**config.mk**
```make
export PLATFORM = asap7
export DESIGN_NAME = rs_issue_select
export DESIGN_NICKNAME = d
export VERILOG_FILES = /design/src/rtl/rs_issue_select_pkg.sv /design/src/rtl/rs_rr_pick.sv /design/src/rtl/rs_issue_select.sv
export SDC_FILE = /design/constraint.sdc
export NUM_CORES = 1
export LEC_CHECK = 0
export BUFFER_PORTS_ARGS = -buffer_cell BUFx2_ASAP7_75t_R
export CELL_PAD_IN_SITES_DETAIL_PLACEMENT = 1
export CELL_PAD_IN_SITES_GLOBAL_PLACEMENT = 2
export CORE_UTILIZATION = 38
export CORNER = BC
export CTS_CLUSTER_SIZE = 8
export DETAILED_ROUTE_END_ITERATION = 7
export GPL_TIMING_DRIVEN = 0
export PLACE_DENSITY_LB_ADDON = 0.1
export SLEW_MARGIN = 20
export SYNTH_ARGS = -nofsm -noshare
export SYNTH_HDL_FRONTEND = slang
export SYNTH_SLANG_ARGS = --single-unit
export TNS_END_PERCENT = 20
```
**constraint.sdc**
```tcl
# times in ps, capacitances in fF
create_clock -name clk_in -period 457 [get_ports clk_in]
set_clock_uncertainty 5 [all_clocks]
set_input_delay 22.85 -clock clk_in [delete_from_list [all_inputs] [get_ports clk_in]]
set_output_delay 22.85 -clock clk_in [all_outputs]
set_load 2 [all_outputs]
```
**src/rtl/rs_issue_select_pkg.sv**
```systemverilog
// Shared defaults for the reservation-station issue selector.
// The oldest-first issue policy is selected by defining RS_AGE_ORDER_EN at build time.
package rs_issue_select_pkg;

    localparam int RS_SIZE = 16;
    localparam int RS_BIT  = $clog2(RS_SIZE);

endpackage

```
**src/rtl/rs_rr_pick.sv**
```systemverilog
// Rotate-priority encoder: first set bit of req scanning base, base+1, ... modulo NUM_ENTRY.
module rs_rr_pick #(
    parameter int NUM_ENTRY = 16,
    parameter int IDX_W     = $clog2(NUM_ENTRY)
) (
    input  logic [NUM_ENTRY-1:0] req,
    input  logic [IDX_W-1:0]     base,
    output logic                 found,
    output logic [IDX_W-1:0]     idx
);

    logic [IDX_W-1:0] pos;

    // Scanning offsets from high to low lets the smallest offset win; NUM_ENTRY is a power of two so the index wraps on its own.
    always_comb begin
        found = 1'b0;
        idx   = '0;
        pos   = '0;
        for (int k = NUM_ENTRY - 1; k >= 0; k--) begin
            pos = base + IDX_W'(k);
            if (req[pos]) begin
                found = 1'b1;
                idx   = pos;
            end
        end
    end

endmodule

```
**src/rtl/rs_issue_select.sv**
```systemverilog
// Allocate/issue selector for a reservation station: lowest-free allocation, registered issue pick.
// Round-robin issue by default; oldest-first via an age matrix when RS_AGE_ORDER_EN is defined.
module rs_issue_select
    import rs_issue_select_pkg::*;
#(
    parameter int NUM_ENTRY = RS_SIZE,
    parameter int IDX_W     = $clog2(NUM_ENTRY),
    parameter int CNT_W     = $clog2(NUM_ENTRY + 1)
) (
    input  logic                 clk_in,
    input  logic                 rst_in,
    input  logic                 rdy_in,
    input  logic                 flush_in,
    input  logic [NUM_ENTRY-1:0] busy_in,
    input  logic [NUM_ENTRY-1:0] prepared_in,
    input  logic                 alloc_req_in,
    output logic                 alloc_ok_out,
    output logic [IDX_W-1:0]     alloc_idx_out,
    output logic                 iss_valid_out,
    output logic [IDX_W-1:0]     iss_idx_out,
    input  logic                 iss_ready_in,
    output logic [CNT_W-1:0]     free_cnt_out
);

    localparam logic [NUM_ENTRY-1:0] ONE = {{(NUM_ENTRY-1){1'b0}}, 1'b1};

    logic                 alloc_fire;
    logic [NUM_ENTRY-1:0] issued_mask;
    logic [NUM_ENTRY-1:0] cand;
    logic                 ld;
    logic                 found;
    logic [IDX_W-1:0]     pick;
    logic [IDX_W-1:0]     scan_base;
    logic [IDX_W-1:0]     scan_idx;
    logic [CNT_W-1:0]     free_cnt_next;

    always_comb begin
        alloc_ok_out  = 1'b0;
        alloc_idx_out = '0;
        for (int i = NUM_ENTRY - 1; i >= 0; i--) begin
            if (!busy_in[i]) begin
                alloc_ok_out  = 1'b1;
                alloc_idx_out = IDX_W'(i);
            end
        end
    end

    always_comb begin
        free_cnt_next = '0;
        for (int i = 0; i < NUM_ENTRY; i++) begin
            free_cnt_next = free_cnt_next + {{(CNT_W-1){1'b0}}, ~busy_in[i]};
        end
    end

    assign alloc_fire = alloc_req_in & alloc_ok_out & rdy_in & ~flush_in;

    // The slot held in the issue register stays busy one more cycle after acceptance, so keep it out of the pick.
    assign issued_mask = iss_valid_out ? (ONE << iss_idx_out) : '0;
    assign cand        = busy_in & prepared_in & ~issued_mask;
    assign ld          = rdy_in & (~iss_valid_out | iss_ready_in);

    rs_rr_pick #(
        .NUM_ENTRY(NUM_ENTRY),
        .IDX_W    (IDX_W)
    ) u_rr_pick (
        .req  (cand),
        .base (scan_base),
        .found(found),
        .idx  (scan_idx)
    );

`ifdef RS_AGE_ORDER_EN
    logic [NUM_ENTRY-1:0] age [NUM_ENTRY];
    logic                 age_found;
    logic [IDX_W-1:0]     age_pick;

    // Slot k becomes the youngest on allocation: it is older than nobody, everyone else is older than it.
    always_ff @(posedge clk_in or negedge rst_in) begin
        if (!rst_in) begin
            for (int i = 0; i < NUM_ENTRY; i++) age[i] <= '0;
        end else if (rdy_in) begin
            if (flush_in) begin
                for (int i = 0; i < NUM_ENTRY; i++) age[i] <= '0;
            end else if (alloc_fire) begin
                for (int i = 0; i < NUM_ENTRY; i++) begin
                    for (int j = 0; j < NUM_ENTRY; j++) begin
                        if (IDX_W'(i) == alloc_idx_out) begin
                            age[i][j] <= 1'b0;
                        end else if (IDX_W'(j) == alloc_idx_out) begin
                            age[i][j] <= 1'b1;
                        end
                    end
                end
            end
        end
    end

    always_comb begin
        age_found = 1'b0;
        age_pick  = '0;
        for (int c = NUM_ENTRY - 1; c >= 0; c--) begin
            if (cand[c] && (&(age[c] | ~cand | (ONE << c)))) begin
                age_found = 1'b1;
                age_pick  = IDX_W'(c);
            end
        end
    end

    // Slots that were never allocated through this block carry no age; fall back to lowest index.
    assign scan_base = '0;
    assign pick      = age_found ? age_pick : scan_idx;
`else
    logic [IDX_W-1:0] rr_ptr;
    logic             unused_alloc_fire;

    assign unused_alloc_fire = alloc_fire;
    assign scan_base         = rr_ptr;
    assign pick              = scan_idx;

    always_ff @(posedge clk_in or negedge rst_in) begin
        if (!rst_in) begin
            rr_ptr <= '0;
        end else if (rdy_in) begin
            if (flush_in) begin
                rr_ptr <= '0;
            end else if (ld && found) begin
                rr_ptr <= pick + 1'b1;
            end
        end
    end
`endif

    always_ff @(posedge clk_in or negedge rst_in) begin
        if (!rst_in) begin
            iss_valid_out <= 1'b0;
            iss_idx_out   <= '0;
            free_cnt_out  <= CNT_W'(NUM_ENTRY);
        end else if (rdy_in) begin
            free_cnt_out <= free_cnt_next;
            if (flush_in) begin
                iss_valid_out <= 1'b0;
            end else if (ld) begin
                iss_valid_out <= found;
                if (found) iss_idx_out <= pick;
            end
        end
    end

endmodule

```
**asap7_excerpts/config.mk**
```make
# Excerpt of asap7/config.mk
# The design's config.mk overrides what is set with ?=.
export DONT_USE_CELLS          = *x1p*_ASAP7* *xp*_ASAP7*
export DONT_USE_CELLS          += SDF* ICG*
export PLACE_DENSITY ?= 0.60
export MIN_ROUTING_LAYER       ?= M2
export MIN_CLK_ROUTING_LAYER   ?= M4
export MAX_ROUTING_LAYER       ?= M7
```
**asap7_excerpts/tech.lef**
```lef
# Excerpt of asap7/lef/asap7_tech_1x_201209.lef
LAYER M1
  TYPE ROUTING ;
  DIRECTION VERTICAL ;
  PITCH 0.036 ;
  WIDTH 0.018 ;
END M1
LAYER M2
  TYPE ROUTING ;
  DIRECTION HORIZONTAL ;
  WIDTH 0.018 ;
  PITCH 0.045 0.036 ;
END M2
LAYER M3
  TYPE ROUTING ;
  DIRECTION VERTICAL ;
  PITCH 0.036 ;
  WIDTH 0.018 ;
END M3
LAYER M4
  TYPE ROUTING ;
  DIRECTION HORIZONTAL ;
  PITCH 0.048 ;
  WIDTH 0.024 ;
END M4
LAYER M5
  TYPE ROUTING ;
  DIRECTION VERTICAL ;
  PITCH 0.048 ;
  WIDTH 0.024 ;
END M5
LAYER M6
  TYPE ROUTING ;
  DIRECTION HORIZONTAL ;
  PITCH 0.064 ;
  WIDTH 0.032 ;
END M6
LAYER M7
  TYPE ROUTING ;
  DIRECTION VERTICAL ;
  PITCH 0.064 ;
  WIDTH 0.032 ;
  TYPE ROUTING ;
  DIRECTION VERTICAL ;
END M7
# Excerpt of asap7/lef/asap7sc7p5t_28_R_1x_220121a.lef
SITE asap7sc7p5t
  CLASS CORE ;
  SIZE 0.054 BY 0.270 ;
END asap7sc7p5t
```
**asap7_excerpts/setRC.tcl**
```tcl
# Excerpt of asap7/setRC.tcl
# Resistance in kohm and capacitance in fF, per um of wire. Final timing uses extracted values instead.
set_layer_rc -layer M2 -resistance 4.62311E-02 -capacitance 1.84542E-01
set_layer_rc -layer M3 -resistance 3.63251E-02 -capacitance 1.53955E-01
set_layer_rc -layer M4 -resistance 2.03083E-02 -capacitance 1.89434E-01
set_layer_rc -layer M5 -resistance 1.93005E-02 -capacitance 1.71593E-01
set_layer_rc -layer M6 -resistance 1.18619E-02 -capacitance 1.76146E-01
set_layer_rc -layer M7 -resistance 1.25311E-02 -capacitance 1.47030E-01
set_wire_rc -signal -resistance 3.23151E-02 -capacitance 1.73323E-01
set_wire_rc -clock -resistance 5.13971E-02 -capacitance 1.44549E-01
```
**asap7_excerpts/cells.lib**
```liberty
/* An excerpt, not the whole library; the values are those that the flow read. Cells: for some kinds
   of gate, the type with the most instances after synthesis of run 1. It also covers part of the
   worst setup path after layout of run 1. Some of that path's arcs have their delay table, with
   only the index points near the path's slews and loads. Of an arc's conditions, only those that
   set its delay on the path are kept. Further tables are examples, with their first few index
   points only. Units and nominal conditions, the same in each file, are given once. Everything else
   is left out. */
/* asap7/lib/NLDM/asap7sc7p5t_AO_RVT_FF_nldm_211120.lib.gz */
library (asap7sc7p5t_AO_RVT_FF_nldm_211120) {
  delay_model : table_lookup;
  capacitive_load_unit (1,ff);
  leakage_power_unit : "1pW";
  time_unit : "1ps";
  voltage_unit : "1V";
  nom_temperature : 0;
  nom_voltage : 0.77;
  operating_conditions (PVT_0P77V_0C) {
    process : 1;
    temperature : 0;
    voltage : 0.77;
  }
  lu_table_template (delay_template_7x7_x1) {
    variable_1 : input_net_transition;
    variable_2 : total_output_net_capacitance;
  }
  power_lut_template (power_template_7x7_x1) {
    variable_1 : input_transition_time;
    variable_2 : total_output_net_capacitance;
  }
  cell (AO21x1_ASAP7_75t_R) {
    area : 0.08748;
    leakage_power () {
      value : 82.0151;
    }
    pin (Y) {
      direction : output;
      function : "(A1 * A2) + (B)";
      internal_power () {
        related_pin : "B";
        when : "(!A1 * !A2)";
        rise_power (power_template_7x7_x1) {
          index_1 ("5, 10");
          index_2 ("0.72, 1.44");
          values ( \
            "0.124563, 0.130423", \
            "0.118582, 0.123404" \
          );
        }
      }
    }
    pin (A1) {
      direction : input;
      capacitance : 0.620008;
    }
    pin (A2) {
      direction : input;
      capacitance : 0.634173;
    }
    pin (B) {
      direction : input;
      capacitance : 0.634463;
    }
  }
  cell (AO22x1_ASAP7_75t_R) {
    area : 0.13122;
    pin (Y) {
      direction : output;
      function : "(A1 * A2) + (B1 * B2)";
      timing () {
        related_pin : "A2";
        timing_sense : positive_unate;
        timing_type : combinational;
        when : "(A1 * !B1 * B2)";
        cell_rise (delay_template_7x7_x1) {
          index_1 ("40, 80, 160");
          index_2 ("1.44, 2.88");
          values ( \
            "26.9455, 31.3726", \
            "32.4776, 36.9312", \
            "39.7006, 44.314" \
          );
        }
      }
    }
    pin (A1) {
      direction : input;
      capacitance : 0.415121;
    }
    pin (A2) {
      direction : input;
      capacitance : 0.451093;
    }
    pin (B1) {
      direction : input;
      capacitance : 0.439486;
    }
    pin (B2) {
      direction : input;
      capacitance : 0.466129;
    }
  }
}
/* asap7/lib/NLDM/asap7sc7p5t_INVBUF_RVT_FF_nldm_220122.lib.gz */
library (asap7sc7p5t_INVBUF_RVT_FF_nldm_211120) {
  lu_table_template (delay_template_7x7_x1) {
    variable_1 : input_net_transition;
    variable_2 : total_output_net_capacitance;
  }
  cell (BUFx2_ASAP7_75t_R) {
    area : 0.0729;
    pin (Y) {
      direction : output;
      function : "A";
      timing () {
        related_pin : "A";
        timing_sense : positive_unate;
        timing_type : combinational;
        cell_fall (delay_template_7x7_x1) {
          index_1 ("10, 20, 40");
          index_2 ("2.88, 5.76, 11.52");
          values ( \
            "17.2451, 21.0313, 27.9712", \
            "20.3794, 24.1683, 31.066", \
            "25.2633, 29.1814, 36.1697" \
          );
        }
      }
    }
    pin (A) {
      direction : input;
      capacitance : 0.577042;
    }
  }
  cell (INVx1_ASAP7_75t_R) {
    area : 0.04374;
    leakage_power () {
      value : 32.6162;
    }
    pin (Y) {
      direction : output;
      function : "!A";
    }
    pin (A) {
      direction : input;
      capacitance : 0.683716;
    }
  }
}
/* asap7/lib/NLDM/asap7sc7p5t_OA_RVT_FF_nldm_211120.lib.gz */
library (asap7sc7p5t_OA_RVT_FF_nldm_211120) {
  lu_table_template (delay_template_7x7_x1) {
    variable_1 : input_net_transition;
    variable_2 : total_output_net_capacitance;
  }
  power_lut_template (power_template_7x7_x1) {
    variable_1 : input_transition_time;
    variable_2 : total_output_net_capacitance;
  }
  cell (OA21x2_ASAP7_75t_R) {
    area : 0.10206;
    leakage_power () {
      value : 118.393;
    }
    pin (Y) {
      direction : output;
      function : "(A1 * B) + (A2 * B)";
      internal_power () {
        related_pin : "B";
        when : "(!A1 * A2)";
        rise_power (power_template_7x7_x1) {
          index_1 ("5, 10");
          index_2 ("1.44, 2.88");
          values ( \
            "0.2211, 0.231332", \
            "0.215092, 0.224645" \
          );
        }
      }
    }
    pin (A1) {
      direction : input;
      capacitance : 0.618357;
    }
    pin (A2) {
      direction : input;
      capacitance : 0.64849;
    }
    pin (B) {
      direction : input;
      capacitance : 0.636321;
    }
  }
  cell (OAI21x1_ASAP7_75t_R) {
    area : 0.11664;
    pin (Y) {
      direction : output;
      function : "(!A1 * !A2) + (!B)";
      timing () {
        related_pin : "B";
        timing_sense : negative_unate;
        timing_type : combinational;
        when : "(!A1 * A2)";
        cell_fall (delay_template_7x7_x1) {
          index_1 ("5, 10");
          index_2 ("0.72, 1.44, 2.88");
          values ( \
            "6.41503, 7.94793, 10.8912", \
            "7.78411, 9.36725, 12.2977" \
          );
        }
      }
    }
    pin (A1) {
      direction : input;
      capacitance : 1.23921;
    }
    pin (A2) {
      direction : input;
      capacitance : 1.07892;
    }
    pin (B) {
      direction : input;
      capacitance : 1.37889;
    }
  }
}
/* asap7/lib/NLDM/asap7sc7p5t_SIMPLE_RVT_FF_nldm_211120.lib.gz */
library (asap7sc7p5t_SIMPLE_RVT_FF_nldm_250407) {
  lu_table_template (delay_template_7x7) {
    variable_1 : input_net_transition;
    variable_2 : total_output_net_capacitance;
  }
  cell (NAND2x2_ASAP7_75t_R) {
    area : 0.1458;
    pin (Y) {
      direction : output;
      function : "(!A) + (!B)";
      timing () {
        related_pin : "B";
        timing_sense : negative_unate;
        timing_type : combinational;
        cell_rise (delay_template_7x7) {
          index_1 ("20, 40");
          index_2 ("1.44, 2.88, 5.76");
          values ( \
            "10.1703, 12.9648, 17.418", \
            "13.4707, 17.103, 22.9483" \
          );
        }
      }
    }
    pin (A) {
      direction : input;
      capacitance : 2.09909;
    }
    pin (B) {
      direction : input;
      capacitance : 2.22176;
    }
  }
}
```
# After elaboration in Yosys (flattened, before gate mapping)
# Cells that the tools add are included.
[word_totals] register_bits=14 word_cells=182 out_inout_bits=15
[op_classes] reduce_logical=6 bitwise=23 muxes=101 order_cmp=16 add_sub_neg=31 shift=1
[ops] cell="$mux 4" count=34
[ops] cell="$lt 4x5->1 const B" count=16
[ops] cell="$bmux 1 s4" count=16
[ops] cell="$add 5x1->5" count=11
[ops] cell="$mux 1" count=50
[ops] cell="$add 4x4->4 const B" count=8
[ops] cell="$and 16x16->16" count=2
[ops] cell="$not 1->1" count=18
[ops] cell="$add 4x3->4 const B" count=4
[ops] cell="$mux 16" count=1
[ops] cell="$not 16->16" count=1
[ops] cell="$shl 1x4->16 const A" count=1
[ops] cell="$add 4x1->4 const B" count=2
[ops] cell="$add 4x2->4 const B" count=2
[ops] cell="$add 4x1->5" count=1
[ops] cell="$add 3x1->4" count=1
[ops] cell="$reduce_and 2->1" count=2
[ops] cell="$reduce_and 4->1" count=1
[ops] cell="$reduce_bool 2->1" count=2
[ops] cell="$add 2x1->3" count=1
[ops] cell="$add 1x1->2" count=1
[ops] cell="$and 1x1->1" count=1
[ops] cell="$logic_and 1x1->1" count=1
[ops] cell="$or 1x1->1" count=1

# Longest topological paths before layout
# Gate-level depths: netlist of run 1.
[logic_depth] depth_word=25 depth_mapped=15 ltp_nobuf=13

# Hierarchy
# Synthesis of run 1 repeated with hierarchy kept, for this count alone.
[hier_totals] cells_unflattened=492 hier_area_um2=54.354
[by_module_without_submodules] mod="rs_rr_pick" seq_area_each_um2=0.000 cells_each=336 n_inst=1 area_per_inst_um2=34.948
[by_module_without_submodules] mod="rs_issue_select" seq_area_each_um2=5.307 cells_each=156 n_inst=1 area_per_inst_um2=19.406

# Worst setup path before layout of run 1
# OpenSTA, ideal clock, no wires.
[synth_timing] kind="register to register" from="register iss_valid_out" to="register rr_ptr[3]" required_ps=437.5 path_slack_ps=83.1 path_stages_with_launch=15 synth_period_minus_slack_ps=373.9 arrival_time_ps=354.4 setup_ps=14.5 cell_sequence="DFFASRHQNx1 BUFx6f OR2x6 OR4x2 AO221x1 AND4x1 AO21x1 AND2x2 OR5x1 AO221x1 OA211x2 AO22x2 OA22x2 OAI21x1 OR3x2"
[synth_between] elab_chain_len=24 word_cells_on_any_way=76
[synth_lines] element="start: declaration" line_no="rs_issue_select.sv:19" text="output logic iss_valid_out,"
[synth_lines] element="start signal: assignment" line_no="rs_issue_select.sv:143" text="iss_valid_out <= found;"
[synth_lines] element="$mux 16" line_no="rs_issue_select.sv:58" text="assign issued_mask = iss_valid_out ? (ONE << iss_idx_out) : '0;"
[synth_lines] element="$not 16->16" line_no="rs_issue_select.sv:59" text="assign cand = busy_in & prepared_in & ~issued_mask;"
[synth_lines] element="$and 16x16->16" line_no="rs_issue_select.sv:59"
[synth_lines] element="$bmux 1 s4" line_no="rs_rr_pick.sv:21" text="if (req[pos]) begin"
[synth_lines] element="$mux 1 (implied by the code)" line_no="rs_rr_pick.sv:21"
[synth_lines] element="$mux 4 / $mux 1 (equally long branches) (16 in a row)" line_no="rs_rr_pick.sv:21"
[synth_lines] element="$add 4x1->4 / $logic_and 1x1->1 (equally long branches)" line_no="rs_issue_select.sv:127, rs_issue_select.sv:126"
[synth_lines] element="$mux 4 / $reduce_bool 2->1 (equally long branches)"
[synth_lines] element="$mux 4 / $reduce_and 2->1 (equally long branches)"
[synth_lines] element="end signal: assignment" line_no="rs_issue_select.sv:127" text="rr_ptr <= pick + 1'b1;"
[synth_lines] element="end: declaration" line_no="rs_issue_select.sv:113" text="logic [IDX_W-1:0] rr_ptr;"
# Several ways; a longest one is shown, not always the timed one. The select of a mux whose other input is x is not followed.
# A chain may end at the register's enable or synchronous reset.

# Worst setup path after layout of run 1
[layout_timing] from="register rr_ptr[0]" to="register rr_ptr[3]"
[layout_between] elab_chain_len=22 word_cells_on_any_way=85
[layout_lines] element="$add 4x4->4" line_no="rs_rr_pick.sv:20" text="pos = base + IDX_W'(k);"
[layout_lines] element="$bmux 1 s4" line_no="rs_rr_pick.sv:21"
[layout_lines] element="$mux 1 (implied by the code)" line_no="rs_rr_pick.sv:21"
[layout_lines] element="$mux 4 / $mux 1 (equally long branches) (16 in a row)" line_no="rs_rr_pick.sv:21"
[layout_lines] element="$add 4x1->4 / $logic_and 1x1->1 (equally long branches)" line_no="rs_issue_select.sv:127, rs_issue_select.sv:126"
[layout_lines] element="$mux 4 / $reduce_bool 2->1 (equally long branches)"
[layout_lines] element="$mux 4 / $reduce_and 2->1 (equally long branches)"
# Several ways; a longest one is shown, not always the timed one. The select of a mux whose other input is x is not followed.

# The excerpt's cells in the synthesized netlist of run 1
[synth_cell_usage] cell_type="INVx1" count=42 area_um2=1.837
[synth_cell_usage] cell_type="OA21x2" count=31 area_um2=3.164
[synth_cell_usage] cell_type="AO21x1" count=31 area_um2=2.712
[synth_cell_usage] cell_type="BUFx2" count=13 area_um2=0.948
[synth_cell_usage] cell_type="OAI21x1" count=11 area_um2=1.283
[synth_cell_usage] cell_type="AO22x1" count=5 area_um2=0.656
[synth_cell_usage] cell_type="NAND2x2" count=2 area_um2=0.292
[synth_cell_usage] cell_type="other types (40)" count=336 area_um2=44.717
[synth_cell_usage] cell_type="total" count=471 area_um2=55.608

# Worst setup path after layout of run 1, arc by arc
# Loads are pin plus wire capacitance. Wire resistance can move a delay away from a plain table lookup.
[layout_launch] kind="register to register" launch_clk_at_ps=37.3
[layout_arcs] cell_type="DFFASRHQNx1" pins="CLK->QN" edges="rise->fall" wire_delay_in_ps=0.0 in_slew_ps=14.1 fanout=3 load_cap_fF=2.73 arc_delay_ps=48.7 t_out_ps=86.0
[layout_arcs] cell_type="BUFx3" pins="A->Y" edges="fall->fall" wire_delay_in_ps=0.1 in_slew_ps=26.4 fanout=10 load_cap_fF=10.18 arc_delay_ps=24.9 t_out_ps=111.0
[layout_arcs] cell_type="BUFx3" pins="A->Y" edges="fall->fall" wire_delay_in_ps=3.4 in_slew_ps=24.8 fanout=10 load_cap_fF=8.79 arc_delay_ps=24.2 t_out_ps=138.6
[layout_arcs] cell_type="BUFx2" pins="A->Y" edges="fall->fall" wire_delay_in_ps=0.6 in_slew_ps=19.6 fanout=10 load_cap_fF=11.47 arc_delay_ps=29.8 t_out_ps=169.0
[layout_arcs] cell_type="AOI21x1" pins="A1->Y" edges="fall->rise" wire_delay_in_ps=2.6 in_slew_ps=34.5 fanout=4 load_cap_fF=6.18 arc_delay_ps=26.9 t_out_ps=198.5
[layout_arcs] cell_type="AO22x1" pins="A2->Y" edges="rise->rise" wire_delay_in_ps=2.4 in_slew_ps=44.5 fanout=2 load_cap_fF=2.57 arc_delay_ps=30.8 t_out_ps=231.7
[layout_arcs] cell_type="NOR3x1" pins="B->Y" edges="rise->fall" wire_delay_in_ps=0.4 in_slew_ps=20.6 fanout=4 load_cap_fF=3.91 arc_delay_ps=20.7 t_out_ps=252.9
[layout_arcs] cell_type="OR5x1" pins="B->Y" edges="fall->fall" wire_delay_in_ps=0.4 in_slew_ps=28.3 fanout=1 load_cap_fF=1.56 arc_delay_ps=35.9 t_out_ps=289.2
[layout_arcs] cell_type="OR5x1" pins="E->Y" edges="fall->fall" wire_delay_in_ps=0.3 in_slew_ps=16.3 fanout=1 load_cap_fF=1.74 arc_delay_ps=37.4 t_out_ps=326.9
[layout_arcs] cell_type="OA31x2" pins="A3->Y" edges="fall->fall" wire_delay_in_ps=0.3 in_slew_ps=17.3 fanout=6 load_cap_fF=6.79 arc_delay_ps=26.8 t_out_ps=354.0
[layout_arcs] cell_type="NAND2x2" pins="B->Y" edges="fall->rise" wire_delay_in_ps=2.0 in_slew_ps=25.3 fanout=4 load_cap_fF=4.41 arc_delay_ps=16.5 t_out_ps=372.5
[layout_arcs] cell_type="AO211x2" pins="C->Y" edges="rise->rise" wire_delay_in_ps=0.3 in_slew_ps=22.5 fanout=4 load_cap_fF=4.84 arc_delay_ps=25.9 t_out_ps=398.7
[layout_arcs] cell_type="OA22x2" pins="B1->Y" edges="rise->rise" wire_delay_in_ps=0.9 in_slew_ps=20.5 fanout=1 load_cap_fF=1.42 arc_delay_ps=19.8 t_out_ps=419.4
[layout_arcs] cell_type="OAI21x1" pins="B->Y" edges="rise->fall" wire_delay_in_ps=0.1 in_slew_ps=9.2 fanout=1 load_cap_fF=0.79 arc_delay_ps=7.7 t_out_ps=427.2
[layout_arcs] cell_type="OR3x2" pins="C->Y" edges="fall->fall" wire_delay_in_ps=0.1 in_slew_ps=11.4 fanout=1 load_cap_fF=0.83 arc_delay_ps=24.3 t_out_ps=451.6
[layout_path_end] arrival_time_ps=451.7 required_ps=486.8 path_slack_ps=35.1

==> results of run 1 <==
## through the flow
step | power [mW] | util
floorplan | 1.222 | -
global placement | 1.396 | 0.4361
detailed placement | 1.402 | 0.4361
CTS | 1.447 | 0.4420
global route | 1.501 | 0.4420
finish | 1.452 | 0.4420
## worst max-delay path by stage
stage	from	end	slack (ps)	cells after the start
2_1_floorplan	iss_valid_out$_DFFE_PN0P_	rr_ptr[3]$_DFFE_PN0P_	83	14
3_5_place_dp	busy_in[3]	free_cnt_out[3]$_DFFE_PN0P_	37	11
3_3_place_gp	busy_in[3]	free_cnt_out[3]$_DFFE_PN0P_	40	11
4_1_cts	rr_ptr[0]$_DFFE_PN0P_	rr_ptr[3]$_DFFE_PN0P_	41	14
5_1_grt	rr_ptr[0]$_DFFE_PN0P_	rr_ptr[3]$_DFFE_PN0P_	27	14
6_report	rr_ptr[0]$_DFFE_PN0P_	rr_ptr[3]$_DFFE_PN0P_	35	14
## cell families (layout without fill, tap and decap cells)
family,after synthesis,after routing,share of synthesized area
AOI/OAI and AO/OA,183,183,0.4279
DFF,14,14,0.09544
adders and majority gates,11,11,0.03907
buffers and inverters,67,126,0.07184
and+or+nand+nor,172,172,0.2984
xor gates and xnor gates,23,23,0.06660
other,1,14,0.0007866
## routing by layer
layer | wire, µm | vias up | track usage
M3 | 926 | 277 | 0.2418
M1 | - | 1929 | -
M7 | 0 | - | 0
M2 | 662 | 2948 | 0.2329
M5 | 25 | 0 | 0.01014
M4 | 112 | 34 | 0.01477
M6 | 0 | 0 | 0
## final cells by class
class / count / area [µm²] / area share
Timing Repair Buffer: 55 / 4.010 / 0.06341
Buffer: 22 / 1.968 / 0.03113
Inverter: 45 / 2.027 / 0.03205
Multi-Input combinational cell: 389 / 46.26 / 0.7316
Tie cell: 14 / 0.6124 / 0.009684
Tap cell: 88 / 2.566 / 0.04058
Sequential cell: 14 / 5.307 / 0.08393
Clock buffer: 4 / 0.4811 / 0.007609
## what timing repair did
action	in CTS	in global routing
hold buffers	5	0
endpoints found under the setup margin	0	0
hold endpoints to repair	15	0
## worst min-delay path, delay by kind of cell
family | cells | cell delay [ps]
AOI/OAI and AO/OA | 2 | 21
buffers and inverters | 1 | 12
## state kept, by name, indices dropped and copies added, names as in the netlist
register,flops
iss_valid_out,1
iss_idx_out,4
rr_ptr,4
free_cnt_out,5
## report_power, final
part	internal [mW]	total, mW	switching, mW
Combinational	0.608	1.33	0.719
Clock	0.0255	0.0416	0.0161
Sequential	0.0692	0.0832	0.0140
Total	0.703	1.45	0.749
## layout by cell type (no fill, tap or decap), types with 9 or more instances in the layout
cell type | netlist | layout
NOR2x1 | 10 | 10
AND4x1 | 13 | 13
XNOR2x2 | 19 | 19
INVx1 | 42 | 42
NAND2x1 | 19 | 19
OR3x1 | 21 | 21
DFFASRHQNx1 | 14 | 14
BUFx2 | 13 | 68
OA211x2 | 17 | 17
AND2x2 | 29 | 29
AND3x1 | 29 | 29
OR4x1 | 11 | 11
OAI21x1 | 11 | 11
AO21x1 | 31 | 31
OR2x2 | 13 | 13
FAx1 | 10 | 10
AOI21x1 | 14 | 14
AO221x1 | 28 | 28
AND5x1 | 9 | 9
TIEHIx1 | 1 | 14
OA21x2 | 31 | 31
AOI22x1 | 13 | 13
==> flow_summary.yaml, run 1 <==
synth:
  synthFlopType: "DFFASRHQNx1"
  ys_warn_count: 1
  synth-seq-cells: 14
  avgSynthCellArea_um2: 0.1181
  ys_async_sr_fraction: 1.000
  synthTopCellsByCount: "42 x INVx1, 31 x AO21x1, 31 x OA21x2"
  ys_types: 47
  yosys.area.top_type_share: 0.09544
  synth_top_area_cell: "DFFASRHQNx1"
  synthTopCellsByArea: "DFFASRHQNx1 9.5%, AO221x1 7.3%, OA21x2 5.7%"
  synthCells: 471
  synth.most_common_cell: "INVx1"
  yosysSeqAreaShare: 0.09544
  syn_area_um2: 55.61
power:
  ir_drop_uv: 3946
  powerDensity_mw_per_mm2: 22960
  power.leakage_nw: 37.99
layout:
  final_cell_area_um2: 63.23
  fill_cells: 993
  area_growth_pct: 13.71
  nets: 592
  instances_no_fill: 631
  antenna_cells_inserted: 0
  final_layout_size_suffix_gt1_frac: 0.4052
run_status:
  status: "finished clean"
global_routing:
  grt_pass1_vias: 4845
  grt_pass1_wl_mm: 2.624
  grt_max_degree: 14
  grt-ovfl-total: 0
  gr-usage-all-layers: 0.1052
timing:
  timing.final.ws_setup_ps: 35.09
  max_freq_mhz: 2370
  holdWs_ps: 1.117
  worst_pin_slew_ps: 64.69
  hold_viol_final: 0
  tns_ps: 0
  maxSlewViolCount: 0
  max-slew-margin-rel: 0.7978
  period_needed_ps: 421.9
  fin_crit_sh: 0.9232
  rsz0062_at_grt: "no"
  setup_viol_count_final: 0
worst_setup_path:
  crit_chain: "BUFx3 > BUFx3 > BUFx2 > AOI21x1 > AO22x1 > NOR3x1 > OR5x1 > OR5x1 > OA31x2 > NAND2x2 > AO211x2 > OA22x2 > OAI21x1 > OR3x2"
  cp.buffers_inverters: 3
  timing.reg2reg.setup_slack_ps: 35
  cp_max_fo: 10
  start_kind: "register"
  required_ps: 487
  max_stage_delay_ps: 49
  slowest_stage: "DFFASRHQNx1"
  ff2ff_path_depth: 14
  r2r-start: "rr_ptr[0]$_DFFE_PN0P_"
  crit_family: "compound AO/OA/AOI/OAI gates"
  critPathCaptureType: "register"
  arrival_ps: 452
  r2r-end: "rr_ptr[3]$_DFFE_PN0P_"
  critPathKind: "register to register"
worst_hold_path:
  min_to: "iss_valid_out$_DFFE_PN0P_"
  hp-class: "input pin to register"
  hold_depth: 3
  min_from: "iss_ready_in"
floorplan:
  die_w_um: 14.10
  core_um2: 143.1
  die-height_um: 14.10
  dieArea_um2: 198.7
  io-pin-count: 53
  rows: 44
  initial_core_util: 0.3887
place:
  place_inst: 622
  place_ws_ps: 36.61
  placed_cell_area_um2: 62.39
  place.gp.congestion: 0.6015
  port_buffers: 50
  dp_hpwl_mm: 1.450
clock_network:
  cts_sinks: 14
  cts_max_level: 1
  cts_tree: "built"
  cts_setup_buffers: 0
  cts_resized: 0
  insertion_delay_ps: 37
  clk_pin_slew_ps: 14
  cts_buffers: 3
  cts_root_buf: "BUFx4"
  clockBufferDepth: 2
detailed_routing:
  detail_route.wl_per_cell_um: 2.734
  ant_nets: 0
  dr.pass1.iters: 4
  viasPerCell: 8.222
  drc: 0
  wl_mm: 1.725
  via_count: 5188
  drt_iter0_drc: 165
flow_run:
  drv_cap: 0
Power figures use the tool's default switching activity.
==> run 2, diff against run 1 <==
--- a/config.mk
+++ b/config.mk
@@ -13,6 +13,7 @@
 export CTS_CLUSTER_SIZE = 8
 export DETAILED_ROUTE_END_ITERATION = 7
 export GPL_TIMING_DRIVEN = 0
+export MAX_ROUTING_LAYER = M5
 export PLACE_DENSITY_LB_ADDON = 0.1
 export SLEW_MARGIN = 20
 export SYNTH_ARGS = -nofsm -noshare
==> run 2 against run 1 <==
Die area stayed put. Via count rose by 0.83%. Critical path depth is the same. Critical path type unchanged. Largest power group unchanged. Highest routed layer unchanged.
==> flow_summary.yaml, run 2 (same netlist as run 1, synthesis figures left out) <==
place:
  port_buffers: 50
  place.gp.congestion: 0.6443
  place_inst: 622
  dp_hpwl_mm: 1.450
global_routing:
  gr-usage-all-layers: 0.1368
  grt_pass1_vias: 4838
  grt-ovfl-total: 0
  grt_max_degree: 14
  grt_pass1_wl_mm: 2.626
clock_network:
  cts_sinks: 14
  insertion_delay_ps: 37
  cts_buffers: 3
  cts_max_level: 1
  cts_root_buf: "BUFx4"
  clockBufferDepth: 2
  clk_pin_slew_ps: 14
  hold_buffers: 5
  cts_setup_buffers: 0
  cts_resized: 0
  cts_tree: "built"
worst_setup_path:
  arrival_ps: 452
  slowest_stage: "DFFASRHQNx1"
  critPathCaptureType: "register"
  max_stage_delay_ps: 49
  required_ps: 487
  start_kind: "register"
  crit_chain: "BUFx3 > BUFx3 > BUFx2 > AOI21x1 > AO22x1 > NOR3x1 > OR5x1 > OR5x1 > OA31x2 > NAND2x2 > AO211x2 > OA22x2 > OAI21x1 > OR3x2"
  cp_max_fo: 10
  critPathKind: "register to register"
power:
  total_power_mw: 1.452
  power.leakage_nw: 37.99
  ir_drop_uv: 3983
  powerDensity_mw_per_mm2: 22970
layout:
  layout_common_cells: "68 x BUFx2, 42 x INVx1, 31 x OA21x2, 31 x AO21x1"
  fill_cells: 993
  nets: 592
  instances_no_fill: 631
  final_layout_size_suffix_gt1_frac: 0.4052
  final_common_cell: "BUFx2"
  largestRegisters: "free_cnt_out: 5 flops, iss_idx_out: 4 flops, rr_ptr: 4 flops"
  antenna_cells_inserted: 0
  largest_reg_flops: 5
  area_growth_pct: 13.71
  top_register: "free_cnt_out"
timing:
  rsz0062_at_grt: "no"
  max_freq_mhz: 2367
  setup_viol_count_final: 0
  worst_pin_slew_ps: 64.84
  tns_ps: 0
  hold_viol_final: 0
  max-slew-margin-rel: 0.7974
  period_needed_ps: 422.4
  fin_crit_sh: 0.9244
  maxSlewViolCount: 0
floorplan:
  rows: 44
  io-pin-count: 53
  die_w_um: 14.10
  dieArea_um2: 198.7
  die-height_um: 14.10
  initial_core_util: 0.3887
  core_um2: 143.1
flow_run:
  drv_cap: 0
detailed_routing:
  viasPerCell: 8.290
  dr.pass1.iters: 4
  ant_nets: 0
  drt_iter0_drc: 164
  via_count: 5231
  drc: 0
  detail_route.wl_per_cell_um: 2.737
  wl_mm: 1.727
worst_hold_path:
  hp-class: "input pin to register"
run_status:
  status: "finished clean"
## run 2: power by group
part | internal (mW) | total (mW) | switching [mW]
combinational | 0.608 | 1.33 | 0.719
clock | 0.0255 | 0.0416 | 0.0161
sequential | 0.0692 | 0.0831 | 0.0139
## run 2: metal layers
layer / wire length [µm] / up-vias / part of all wire / global-route usage
M7: 0 / - / 0 / -
M6: 0 / 0 / 0 / -
M5: 28 / 0 / 0.016 / 0.01035
M4: 88 / 32 / 0.051 / 0.01153
M3: 922 / 283 / 0.53 / 0.2413
M2: 688 / 2987 / 0.40 / 0.2364
M1: - / 1929 / - / -
## run 2: layout make-up
class                           instances  area, µm²  share of cell area
Tie cell                               14     0.6124            0.009684
Multi-Input combinational cell        389      46.26              0.7316
Buffer                                 22      1.968             0.03113
Timing Repair Buffer                   55      4.010             0.06341
Tap cell                               88      2.566             0.04058
Sequential cell                        14      5.307             0.08393
Clock buffer                            4     0.4811            0.007609
Inverter                               45      2.027             0.03205
## run 2: critical path: cells and delay by family, from the launching register on
family	cells	cell delay [ps]
flops	1	49
buf+inv	3	78
simple gates	5	135
compound gates	6	138
## run 2: path summary, 6_finish.rpt
path	to	start	slack [ps]	cells past startpoint
max in group asynchronous	rr_ptr[1]$_DFFE_PN0P_	rst_in	405	5
setup / recovery	rr_ptr[3]$_DFFE_PN0P_	rr_ptr[0]$_DFFE_PN0P_	35	14
hold reg to reg	free_cnt_out[4]$_DFFE_PN1P_	free_cnt_out[4]$_DFFE_PN1P_	34	1
hold / removal	iss_valid_out$_DFFE_PN0P_	iss_ready_in	1	3
setup reg to reg	rr_ptr[3]$_DFFE_PN0P_	rr_ptr[0]$_DFFE_PN0P_	35	14
min in group asynchronous	free_cnt_out[4]$_DFFE_PN1P_	rst_in	4	4
## run 2: per-stage QoR
stage	utilization	hold WS (ps)	worst slack [ps]	area (µm²)
after floorplan	-	-7.942	83.09	56.18
after global placement	0.4361	22.71	40.19	62.39
after detailed placement	0.4361	22.97	36.55	62.39
after CTS	0.4420	0.8538	40.82	63.23
after global routing	0.4420	1.289	27.03	63.23
final	0.4420	1.164	34.55	63.23
==> run 3, diff against run 2 <==
--- a/config.mk
+++ b/config.mk
@@ -14,7 +14,7 @@
 export DETAILED_ROUTE_END_ITERATION = 7
 export GPL_TIMING_DRIVEN = 0
 export MAX_ROUTING_LAYER = M5
-export PLACE_DENSITY_LB_ADDON = 0.1
+export PLACE_DENSITY = 0.9
 export SLEW_MARGIN = 20
 export SYNTH_ARGS = -nofsm -noshare
 export SYNTH_HDL_FRONTEND = slang
==> run 3 against run 2 <==
Clock-buffer cell count is 1 lower. Largest cell class unchanged. Final cell count down 0.16%. Non-clock buffer count did not move. Sequential share of layout area about the same. Via count fell by 0.99%.
==> flow_summary.yaml, run 3 (same netlist as run 1, synthesis figures left out) <==
worst_setup_path:
  crit_family: "compound AO/OA/AOI/OAI gates"
  cp_max_fo: 10
  critPathCaptureType: "register"
  start_kind: "register"
  required_ps: 477
  crit_chain: "BUFx3 > BUFx3 > BUFx2 > AO221x1 > AND4x1 > AO21x1 > BUFx3 > AOI221x1 > OA211x2 > AO221x1 > OA211x2 > AO22x2 > OA22x2 > OAI21x1 > OR3x2"
  arrival_ps: 435
  max_stage_delay_ps: 49
  cp.buffers_inverters: 4
  crit_path_frequent_cell: "BUFx3"
  critPathKind: "register to register"
  slowest_stage: "DFFASRHQNx1"
timing:
  tns_ps: 0
  hold_viol_final: 0
  period_needed_ps: 414.2
  maxSlewViolCount: 0
  max-slew-margin-rel: 0.7946
  rsz0062_at_grt: "no"
  fin_crit_sh: 0.9064
  worst_pin_slew_ps: 65.74
  setup_viol_count_final: 0
  max_freq_mhz: 2414
global_routing:
  grt_pass1_vias: 4968
  grt_max_degree: 14
  use_m4: 0.01801
  m3_usage: 0.2315
  busiest_layer: "M2"
  gr-usage-all-layers: 0.1343
  gr-usage-m2: 0.2335
  grt_pass1_wl_mm: 2.623
  grt-ovfl-total: 0
clock_network:
  insertion_delay_ps: 37
  cts_sinks: 14
  clockBufferDepth: 2
  cts_root_buf: "BUFx4"
  clk_pin_slew_ps: 14
  cts_max_level: 1
  cts_setup_buffers: 0
  cts_tree: "built"
  cts_buffers: 3
layout:
  final_layout_size_suffix_gt1_frac: 0.4041
  final_core_util: 0.4408
  top_register: "free_cnt_out"
  area_growth_pct: 13.40
  largest_reg_flops: 5
  nets: 592
  multiInputGateArea_um2: 46.26
  final_common_cell: "BUFx2"
  fill_cells: 992
  layout_common_cells: "68 x BUFx2, 42 x INVx1, 31 x OA21x2, 31 x AO21x1"
  seqCellArea_um2: 5.307
  antenna_cells_inserted: 0
  largestRegisters: "free_cnt_out: 5 flops, iss_idx_out: 4 flops, rr_ptr: 4 flops"
detailed_routing:
  viasPerCell: 8.221
  via_count: 5179
  drc: 0
  dr.pass1.iters: 4
  drt_iter0_drc: 135
  ant_nets: 0
  detail_route.wl_per_cell_um: 2.686
  wl_mm: 1.692
floorplan:
  die_w_um: 14.10
  core_um2: 143.1
  die-height_um: 14.10
  io-pin-count: 53
  initial_core_util: 0.3887
  dieArea_um2: 198.7
  rows: 44
worst_hold_path:
  hp-class: "input pin to register"
power:
  p_seq_frac: 0.058
  powerDensity_mw_per_mm2: 22800
  power.leakage_nw: 37.84
  combPwrFrac: 0.921
  pwr-share-clk: 0.021
  intPower_mw: 0.6933
  ir_drop_uv: 3938
  switching_share: 0.5177
  switching_power_mw: 0.7441
place:
  port_buffers: 50
  dp_hpwl_mm: 1.417
  place.gp.congestion: 0.6563
flow_run:
  drv_cap: 0
run_status:
  status: "finished clean"
-- run 3: cell count changes in the layout (fill, tap and decap cells not counted) --
cell / change
BUFx8: -1
-- run 3: routing by layer --
metal | wire length, µm | vias up
M7 | 0 | -
M4 | 131 | 24
M3 | 878 | 337
M2 | 655 | 2891
M6 | 0 | 0
M5 | 25 | 0
M1 | - | 1927
-- run 3: cell type report --
cell class / count / share of cell area
inverters: 45 / 0.03214
flip-flops and latches: 14 / 0.08416
tie cells: 14 / 0.009711
clock buffers: 3 / 0.004855
multi-input cells: 389 / 0.7336
well taps: 88 / 0.04069
plain buffers: 22 / 0.03121
repair buffers: 55 / 0.06358
-- run 3: power by group through the flow --
| stage | Clock, mW | Combinational [mW] | Sequential (mW) |
|---|---|---|---|
| detailed placement | 0 | 1.31 | 0.0845 |
| floorplan | 0 | 1.14 | 0.0821 |
| global placement | 0 | 1.30 | 0.0843 |
| finish | 0.0307 | 1.32 | 0.0835 |
| global route | 0.0329 | 1.37 | 0.0845 |
| CTS | 0.0310 | 1.32 | 0.0836 |
-- run 3: timing repair --
action / in CTS / in global routing
endpoints found under the hold margin: 15 / 0
hold buffers: 5 / 0
resized for setup: 0 / 0
-- run 3: worst paths after layout --
check,start,depth (start not counted),end,slack [ps]
setup / recovery,rr_ptr[0]$_DFFE_PN0P_,15,rr_ptr[3]$_DFFE_PN0P_,43
hold / removal,iss_ready_in,3,iss_valid_out$_DFFE_PN0P_,0.8
setup reg to reg,rr_ptr[0]$_DFFE_PN0P_,15,rr_ptr[3]$_DFFE_PN0P_,43
hold reg to reg,free_cnt_out[4]$_DFFE_PN1P_,1,free_cnt_out[4]$_DFFE_PN1P_,34
max in group asynchronous,rst_in,5,free_cnt_out[0]$_DFFE_PN0P_,402
min in group asynchronous,rst_in,4,free_cnt_out[4]$_DFFE_PN1P_,8
-- run 3: worst register-to-register path: cells and delay by family (launching register included) --
family,cells,stage delay (ps)
AOI/OAI and AO/OA,9,203
buffers and inverters,4,99
and+or+nand+nor,2,46
DFF,1,49
-- run 3: per-stage QoR --
stage / setup slack, ps / total power [mW] / std cells / hold WS, ps / cell area, µm²
2_1_floorplan: 83.09 / 1.222 / 484 / -7.942 / 56.18
4_1_cts: 44.47 / 1.432 / 630 / 0.4533 / 63.06
5_1_grt: 29.33 / 1.490 / 630 / 0.9108 / 63.06
3_3_place_gp: 43.89 / 1.381 / 622 / 22.53 / 62.39
6_report: 42.76 / 1.437 / 630 / 0.8050 / 63.06
3_5_place_dp: 36.39 / 1.398 / 622 / 22.41 / 62.39
